==> src/rtl/axi4lite_pkg.sv <==
// Shared definitions for the AXI4-Lite register slave: response codes,
// write/read FSM state encodings and the byte-strobe merge helper.
package axi4lite_pkg;

    localparam logic [1:0] RESP_OKAY   = 2'b00;
    localparam logic [1:0] RESP_SLVERR = 2'b10;

    typedef logic [1:0] wstate_t;
    localparam wstate_t W_IDLE      = 2'd0;
    localparam wstate_t W_HAVE_ADDR = 2'd1;
    localparam wstate_t W_HAVE_DATA = 2'd2;
    localparam wstate_t W_RESP      = 2'd3;

    typedef logic [0:0] rstate_t;
    localparam rstate_t R_IDLE = 1'b0;
    localparam rstate_t R_RESP = 1'b1;

    function automatic logic [31:0] strb_merge(
        input logic [31:0] old_v,
        input logic [31:0] new_v,
        input logic [3:0]  strb
    );
        logic [31:0] r;
        r = old_v;
        for (int b = 0; b < 4; b++) begin
            if (strb[b]) r[8*b +: 8] = new_v[8*b +: 8];
        end
        return r;
    endfunction

endpackage

==> src/rtl/axi4lite_regfile.sv <==
// Register array with byte-strobe write merge and combinational read mux.
// Ports: i_clk/i_rst_n, write port (i_we, i_widx, i_wdata, i_wstrb),
// read index i_ridx -> o_rdata, flat contents o_regs.
module axi4lite_regfile
    import axi4lite_pkg::*;
#(
    parameter int NUM_REGS = 16,
    parameter int IDXW     = 4
) (
    input  logic                   i_clk,
    input  logic                   i_rst_n,
    input  logic                   i_we,
    input  logic [IDXW-1:0]        i_widx,
    input  logic [31:0]            i_wdata,
    input  logic [3:0]             i_wstrb,
    input  logic [IDXW-1:0]        i_ridx,
    output logic [31:0]            o_rdata,
    output logic [NUM_REGS*32-1:0] o_regs
);

    logic [31:0] r_regs [NUM_REGS];

    always_ff @(posedge i_clk or negedge i_rst_n) begin
        if (!i_rst_n) begin
            for (int i = 0; i < NUM_REGS; i++) r_regs[i] <= '0;
        end else if (i_we) begin
            r_regs[i_widx] <= strb_merge(r_regs[i_widx], i_wdata, i_wstrb);
        end
    end

    assign o_rdata = r_regs[i_ridx];

    for (genvar g = 0; g < NUM_REGS; g++) begin : g_flat
        assign o_regs[32*g +: 32] = r_regs[g];
    end

endmodule

==> src/rtl/axi4lite_reg_slave.sv <==
// AXI4-Lite slave exposing NUM_REGS 32-bit registers; independent write
// (AW/W/B) and read (AR/R) handshake FSMs around axi4lite_regfile.
// Ports: ACLK/ARESETn, AXI4-Lite AW/W/B/AR/R channels, regs_o flat
// register contents, wr_pulse_o per-register commit pulse.
// Build option AXI4LITE_REG_SLAVE_PROT_CHECK_EN: reject AxPROT[0]=0.
module axi4lite_reg_slave
    import axi4lite_pkg::*;
#(
    parameter int ADDR_WIDTH = 32,
    parameter int DATA_WIDTH = 32,
    parameter int NUM_REGS   = 16
) (
    input  logic                     ACLK,
    input  logic                     ARESETn,
    input  logic                     AWVALID,
    output logic                     AWREADY,
    input  logic [ADDR_WIDTH-1:0]    AWADDR,
    input  logic [2:0]               AWPROT,
    input  logic                     WVALID,
    output logic                     WREADY,
    input  logic [DATA_WIDTH-1:0]    WDATA,
    input  logic [DATA_WIDTH/8-1:0]  WSTRB,
    output logic                     BVALID,
    input  logic                     BREADY,
    output logic [1:0]               BRESP,
    input  logic                     ARVALID,
    output logic                     ARREADY,
    input  logic [ADDR_WIDTH-1:0]    ARADDR,
    input  logic [2:0]               ARPROT,
    output logic                     RVALID,
    input  logic                     RREADY,
    output logic [DATA_WIDTH-1:0]    RDATA,
    output logic [1:0]               RRESP,
    output logic [NUM_REGS*32-1:0]   regs_o,
    output logic [NUM_REGS-1:0]      wr_pulse_o
);

    localparam int IDXW = $clog2(NUM_REGS);

    wstate_t               r_wstate;
    rstate_t               r_rstate;
    logic                  r_live;
    logic                  r_pend;
    logic [ADDR_WIDTH-1:0] r_awaddr;
    logic [2:0]            r_awprot;
    logic [31:0]           r_wdata;
    logic [3:0]            r_wstrb;
    logic [1:0]            r_bresp;
    logic [31:0]           r_rdata;
    logic [1:0]            r_rresp;

    logic                  w_aw_hs;
    logic                  w_w_hs;
    logic                  w_ar_hs;
    logic                  w_werr;
    logic                  w_rerr;
    logic                  w_we;
    logic [IDXW-1:0]       w_widx;
    logic [IDXW-1:0]       w_ridx;
    logic [31:0]           w_rf_rdata;
    logic [NUM_REGS-1:0]   w_onehot;

    // r_live holds the ready outputs low until the first edge after reset.
    assign AWREADY = r_live && !r_pend &&
                     (r_wstate == W_IDLE || r_wstate == W_HAVE_DATA);
    assign WREADY  = r_live && !r_pend &&
                     (r_wstate == W_IDLE || r_wstate == W_HAVE_ADDR);
    assign ARREADY = r_live && (r_rstate == R_IDLE);
    assign BVALID  = (r_wstate == W_RESP);
    assign RVALID  = (r_rstate == R_RESP);
    assign BRESP   = r_bresp;
    assign RRESP   = r_rresp;
    assign RDATA   = r_rdata;

    assign w_aw_hs = AWVALID && AWREADY;
    assign w_w_hs  = WVALID && WREADY;
    assign w_ar_hs = ARVALID && ARREADY;

    assign w_widx = r_awaddr[2 +: IDXW];
    assign w_ridx = ARADDR[2 +: IDXW];

`ifdef AXI4LITE_REG_SLAVE_PROT_CHECK_EN
    assign w_werr = (|(r_awaddr >> (IDXW + 2))) || !r_awprot[0];
    assign w_rerr = (|(ARADDR >> (IDXW + 2))) || !ARPROT[0];
`else
    logic w_unused;
    assign w_unused = ^{r_awprot, ARPROT};
    assign w_werr = |(r_awaddr >> (IDXW + 2));
    assign w_rerr = |(ARADDR >> (IDXW + 2));
`endif

    // r_pend marks "address and data both latched": commit on this edge.
    assign w_we       = r_pend && !w_werr;
    assign w_onehot   = {{(NUM_REGS-1){1'b0}}, 1'b1} << w_widx;
    assign wr_pulse_o = w_we ? w_onehot : '0;

    axi4lite_regfile #(
        .NUM_REGS (NUM_REGS),
        .IDXW     (IDXW)
    ) u_regfile (
        .i_clk   (ACLK),
        .i_rst_n (ARESETn),
        .i_we    (w_we),
        .i_widx  (w_widx),
        .i_wdata (r_wdata),
        .i_wstrb (r_wstrb),
        .i_ridx  (w_ridx),
        .o_rdata (w_rf_rdata),
        .o_regs  (regs_o)
    );

    always_ff @(posedge ACLK or negedge ARESETn) begin
        if (!ARESETn) begin
            r_live   <= 1'b0;
            r_wstate <= W_IDLE;
            r_pend   <= 1'b0;
            r_awaddr <= '0;
            r_awprot <= '0;
            r_wdata  <= '0;
            r_wstrb  <= '0;
            r_bresp  <= RESP_OKAY;
        end else begin
            r_live <= 1'b1;
            if (w_aw_hs) begin
                r_awaddr <= AWADDR;
                r_awprot <= AWPROT;
            end
            if (w_w_hs) begin
                r_wdata <= WDATA;
                r_wstrb <= WSTRB;
            end
            if (r_pend) begin
                r_pend   <= 1'b0;
                r_wstate <= W_RESP;
                r_bresp  <= w_werr ? RESP_SLVERR : RESP_OKAY;
            end else begin
                unique case (r_wstate)
                    W_IDLE: begin
                        if (w_aw_hs && w_w_hs) r_pend <= 1'b1;
                        else if (w_aw_hs)      r_wstate <= W_HAVE_ADDR;
                        else if (w_w_hs)       r_wstate <= W_HAVE_DATA;
                    end
                    W_HAVE_ADDR: if (w_w_hs)  r_pend <= 1'b1;
                    W_HAVE_DATA: if (w_aw_hs) r_pend <= 1'b1;
                    W_RESP: begin
                        if (BREADY) begin
                            r_wstate <= W_IDLE;
                            r_bresp  <= RESP_OKAY;
                        end
                    end
                    default: r_wstate <= W_IDLE;
                endcase
            end
        end
    end

    // Read data is sampled from the regfile before any same-edge commit.
    always_ff @(posedge ACLK or negedge ARESETn) begin
        if (!ARESETn) begin
            r_rstate <= R_IDLE;
            r_rdata  <= '0;
            r_rresp  <= RESP_OKAY;
        end else if (w_ar_hs) begin
            r_rstate <= R_RESP;
            r_rdata  <= w_rerr ? '0 : w_rf_rdata;
            r_rresp  <= w_rerr ? RESP_SLVERR : RESP_OKAY;
        end else if (r_rstate == R_RESP && RREADY) begin
            r_rstate <= R_IDLE;
        end
    end

endmodule

==> config.mk <==
export PLATFORM = asap7
export DESIGN_NAME = axi4lite_reg_slave
export DESIGN_NICKNAME = d
export VERILOG_FILES = /design/src/rtl/axi4lite_pkg.sv /design/src/rtl/axi4lite_regfile.sv /design/src/rtl/axi4lite_reg_slave.sv
export SDC_FILE = /design/constraint.sdc
export NUM_CORES = 1
export LEC_CHECK = 0
export ABC_AREA = 1
export BUFFER_PORTS_ARGS = -buffer_cell BUFx2_ASAP7_75t_R
export CORE_MARGIN = 2
export CORE_UTILIZATION = 47
export CORNER = TC
export DETAILED_ROUTE_END_ITERATION = 8
export GPL_TIMING_DRIVEN = 0
export PLACE_DENSITY_LB_ADDON = 0.05
export SLEW_MARGIN = 25
export SYNTH_ARGS = -nofsm -noshare
export SYNTH_HDL_FRONTEND = slang
export SYNTH_SLANG_ARGS = --single-unit
==> constraint.sdc <==
# times in ps, capacitances in fF
create_clock -name ACLK -period 790 [get_ports ACLK]
set_clock_uncertainty 5 [all_clocks]
set_input_delay 158 -clock ACLK [delete_from_list [all_inputs] [get_ports ACLK]]
set_output_delay 158 -clock ACLK [all_outputs]
set_load 10 [all_outputs]
-- Word-level counts from Yosys, hierarchy flattened
Index checks and enable logic that the tools add are counted.
- bits in registers: 621
- input port bits: 113
- logic and storage cells: 99
- magnitude comparators: 3
- equal/unequal tests: 6
- shift operators: 1
- mux-type cells: 36
- bitwise gates (word level): 3
- reductions and logical operators: 24
- operators with widths (operator ; count):
    bitwise mux 512 bit ; 1
    binary-select mux 32 bit (select 4 bit) ; 2
    two-way mux 32 bit ; 6
    demux 32 bit (select 4 bit) ; 1
    two-way mux 8 bit ; 8
    OR reduction 26 bit ; 2
    two-way mux 2 bit ; 9
    two-way mux 16 bit ; 1
    left shift 1 x 4 -> 16 bit, first input constant ; 1
    logical AND 1 bit ; 11
    >= comparator 5 bit, second input constant ; 2
    NOT 4 -> 5 bit ; 2
    two-way mux 1 bit ; 6
    nonzero test 2 bit ; 3
    less-than comparator 5 x 1 -> 1 bit, second input constant ; 1
    == test 2 bit, second input constant ; 2
    inequality test 4 bit, second input constant ; 1
    case mux 2 bit (2 select lines) ; 1
    AND reduction 4 bit ; 1
    inequality test 3 x 1 -> 1 bit, second input constant ; 1
    inequality test 3 bit, second input constant ; 1
    case mux 1 bit (3 select lines) ; 1
    nonzero test 3 bit ; 1
    == test 2 x 1 -> 1 bit, second input constant ; 1
    5 further kinds ; 7

-- Longest topological paths before layout
- word-level depth: 9
- gate-level depth with buffers: 11
- gate-level depth less buffers: 8

-- Hierarchy
Synthesis repeated with hierarchy kept, for this count alone.
- cell total of the unflattened synthesis: 4625
- area, all modules: 601.163 sq um
- by module, submodules not included (module ; times used ; cells each ; area an instance (sq um) ; seq. area each (sq um)):
    axi4lite_regfile ; 1 ; 4072 ; 523.495 ; 194.089
    axi4lite_reg_slave ; 1 ; 553 ; 77.668 ; 39.803

-- Worst setup path before layout
OpenSTA, ideal clock, no wires.
- path type: reg2out
- start: register r_awaddr[16]
- end: output wr_pulse_o[10]
- data arrival time: 295.4 ps
- required time: 627.0 ps
- slack: 331.6 ps
- cell stages (with the launch flop): 9
- buffers on the path: 2
- cells stage by stage: DFFASRHQNx1 -> NAND2x1 -> NOR2x1 -> NAND2x1 -> NOR3x1 -> NAND3x1 -> BUFx2 -> BUFx2 -> NOR2x1
- longest elaborated chain between the ends: 4
- RTL lines (what ; line ; source):
    start, declared ; axi4lite_reg_slave.sv:44 ; logic [ADDR_WIDTH-1:0] r_awaddr;
    start signal, assigned ; axi4lite_reg_slave.sv:117 ; r_awaddr <= '0;
    start signal, assigned ; axi4lite_reg_slave.sv:125 ; r_awaddr <= AWADDR;
    OR reduction 26 bit ; axi4lite_reg_slave.sv:88 ; assign w_werr = |(r_awaddr >> (IDXW + 2));
    zero test 1 bit ; axi4lite_reg_slave.sv:93 ; assign w_we = r_pend && !w_werr;
    logical AND 1 bit ; axi4lite_reg_slave.sv:93 ;
    two-way mux 16 bit ; axi4lite_reg_slave.sv:95 ; assign wr_pulse_o = w_we ? w_onehot : '0;
    end, declared ; axi4lite_reg_slave.sv:35 ; output logic [NUM_REGS-1:0] wr_pulse_o
Every way passes these cells.

-- Worst setup path after layout
- start: register r_awaddr[4]
- end: output wr_pulse_o[1]
- longest elaborated chain between the ends: 2
- RTL lines (what ; line ; source):
    left shift 1 x 4 -> 16 bit ; axi4lite_reg_slave.sv:94 ; assign w_onehot = {{(NUM_REGS-1){1'b0}}, 1'b1} << w_widx;
    two-way mux 16 bit ; axi4lite_reg_slave.sv:95 ;
Every way passes these cells.

==> summary.txt <==
Placement
  • IO Port Bufs: 667
  • GPL Wtd Cong: 0.6694
  • HPWL Detailed: 21.65 mm
  • Dpl cell area: 686.5 um^2

Cells and area
  • Share of cells above drive strength 1: 21.22%
  • Synth-to-layout area growth: 17.45%
  • Utilization after layout: 55.73%
  • ANT cells: 0
  • Final Net Count: 5,930
  • Cell area after layout: 701.5 um^2

Critical path
  • Setup CP Type: register to output port
  • Crit-path max cell delay: 71 ps
  • Slowest-stage cell, CP: DFFASRHQNx1
  • CP Data Arrival Time: 526 ps
  • Crit path buffers/inverters: 6
  • Reg-to-reg slack, setup: 323 ps
  • Crit path max-delay family: buffers and inverters
  • CP startpoint kind: register
  • CP Capture Type: output port
  • Critical Path RT: 627 ps
  • Worst Path Max Fanout: 10
  • Critical-path cell list: BUFx2, INVx1, BUFx2, NOR2x1, INVx1, BUFx2, NOR2x1, BUFx2
  • CP most frequent cell: BUFx2

Yosys
  • Syn Inst Count: 4,484
  • Synth cell types: 32
  • Syn avg cell area: 0.1332 um^2
  • Post-synth ARST share: 100.0%
  • Area share of the largest cell type after synthesis: 39.16%
  • Mapped cell area: 597.3 um^2
  • Synth Flop Type: DFFASRHQNx1
  • Synth area leaders: DFFASRHQNx1 39%, OAI21x1 27%, AO21x1 9.1%
  • Synth Warn #: 1
  • Cell taking the most area after synthesis: DFFASRHQNx1
  • Sequential element share of the synthesized area: 39.16%
  • Synth Register Bits: 617

Power and ir drop
  • PD cells: 4405 nW/um^2
  • Total Power: 3.090 mW
  • Pleak: 561.7 nW
  • Worst-case vdd ir drop: 3.256 mV

Route
  • Drt pass-1 iters: 4
  • Wire per inst: 4.715 um
  • DRT Wirelength: 29.10 mm
  • Vias: 56,760
  • 1st-iter DRT viols: 1,343
  • Drt drc: 0
  • DRT antenna net count: 0
  • Vias per cell: 9.197

Die
  • DIE HEIGHT: 39.65 um
  • Initial Utilization: 47.45%
  • Core area: 1259 um^2
  • Die area: 1572 um^2
  • Row cnt: 131
  • Die W: 39.65 um
  • # IOs: 682

Timing
  • Fmax: 1451 MHz
  • Endpoints failing hold: 0
  • Tmin final: 689.2 ps
  • Fin Hold WS: 52.25 ps
  • Slew Viols, Final: 0
  • Tcrit/Tclk final: 87.24%
  • Worst Tran Pin Value: 178.1 ps
  • Rel. slew slack: 44.35%
  • RSZ-0062 raised after global routing: no
  • Final setup fails: 0
  • Setup TNS: 0 ps

Global route
  • Global-route usage over all layers: 21.22%
  • Total grt overflow: 0
  • Largest net degree at the start of global routing: 78
  • Vias in the first global route: 44,740
  • Global-route wire length before repair: 37.31 mm

Clock network
  • Clock Latency Late Sink: 107 ps
  • H-tree depth: 2
  • Worst-path clk slew: 17 ps
  • Post-CTS Resized: 0
  • Root Driver: BUFx8
  • CTS Buf Count: 37
  • CTS tree: built
  • Num Clock Sinks: 617
  • Post-CTS Repair Setup Buffers: 0
  • Max clock buf depth: 3
  • Hold buffers post-CTS: 0

Outcome
  • Status: completed

Run
  • Max-Cap Viols: 0

Worst hold path
  • Hold crit path type: input pin to async pin
## worst register-to-register path: stages, from the launching register on
cell,delay [ps]
DFFASRHQNx1,71
BUFx2,37
INVx1,32
BUFx2,61
NOR2x1,40
INVx1,25
BUFx2,50
BUFx2,80
OAI21x1,31
OAI21x1,11
## power by group
group          switching (mW)  internal [mW]
sequential             0.0449          0.615
combinational            1.34          0.350
clock                   0.369          0.373
total                    1.75           1.34
## cells in the mapped netlist (10+ instances only)
master and instances:
AND2x2 37, AO21x1 621, BUFx6f 10, OAI22x1 128, DFFASRHQNx1 617, NAND2x1 181
BUFx4f 16, NOR2x1 281, NAND3x1 18, BUFx3 54, BUFx2 330, AND3x1 81
OAI21x1 1370, NOR3x1 32, AOI21x1 68, INVx1 578, OA21x2 33
## flip-flops by register name, indices dropped and copies added, names as in the netlist
signal / cells
u_regfile.o_regs: 512
RDATA: 32
r_wdata: 32
r_awaddr: 30
r_wstrb: 4
r_wstate: 2
BRESP: 1
RRESP: 1
RVALID: 1
r_live: 1
r_pend: 1
## kinds of logic (layout without fill, tap and decap cells)
| family | after synthesis | after routing | share of synthesized area (%) |
|---|---|---|---|
| AOI/OAI and AO/OA | 2226 | 2226 | 41.01 |
| buffers and inverters | 997 | 1739 | 9.764 |
| DFF | 617 | 617 | 39.16 |
| other | 2 | 620 | 0.01465 |
| and+or+nand+nor | 642 | 642 | 10.05 |
## worst paths after layout
check                                             start                                end  cells after the start
max in group asynchronous                       ARESETn  u_regfile.o_regs[362]$_DFFE_PN0P_                      4
worst max-delay path            r_awaddr[4]$_DFFE_PN0P_                      wr_pulse_o[1]                      8
worst max register to register  r_awaddr[4]$_DFFE_PN0P_    u_regfile.o_regs[7]$_DFFE_PN0P_                      9
min in group ACLK                    RVALID$_DFFE_PN0P_                 RVALID$_DFFE_PN0P_                      1
worst min-delay path                            ARESETn  u_regfile.o_regs[443]$_DFFE_PN0P_                      1
worst min register to register       RVALID$_DFFE_PN0P_                 RVALID$_DFFE_PN0P_                      1
## metrics by stage
stage / setup WS, ps / std cells
after global placement: -614.4 / 6097
after floorplan: 331.6 / 5102
after detailed placement: 231.3 / 6106
after CTS: 116.1 / 6172
final: 100.8 / 6172
after global routing: 107.6 / 6172
## cell type report
class                      instances  area [um^2]
buffer                           417        32.86
fill                            7438        557.2
clock inverter                    12        1.050
tap                              328        9.564
timing repair buffer             676        52.66
clock buffer                      54        13.91
tie                              620        27.12
sequential                       617        233.9
multi-input combinational       2868        305.0
inverter                         580        25.46
## layout by cell type, fill, tap and decap left out, drive strengths merged, types with 37 or more instances in the layout
| master | instances |
|---|---|
| AND2 | 37 |
| AND3 | 81 |
| AO21 | 621 |
| AOI21 | 68 |
| BUF | 1147 |
| DFFASRHQN | 617 |
| INV | 592 |
| NAND2 | 183 |
| NOR2 | 282 |
| OAI21 | 1370 |
| OAI22 | 128 |
| TIEHI | 618 |
## layer usage
layer / part of all wire (%) / track usage [%] / wire [um] / vias up
M7: 0.12 / 0.1372 / 35 / -
M5: 5.5 / 6.655 / 1609 / 89
M4: 22 / 15.96 / 6400 / 1136
M1: - / - / - / 17030
M2: 28 / 42.46 / 8169 / 31250
M3: 44 / 39.78 / 12770 / 7244
M6: 0.39 / 0.4384 / 114 / 16
(Power assumes the default switching activity.)
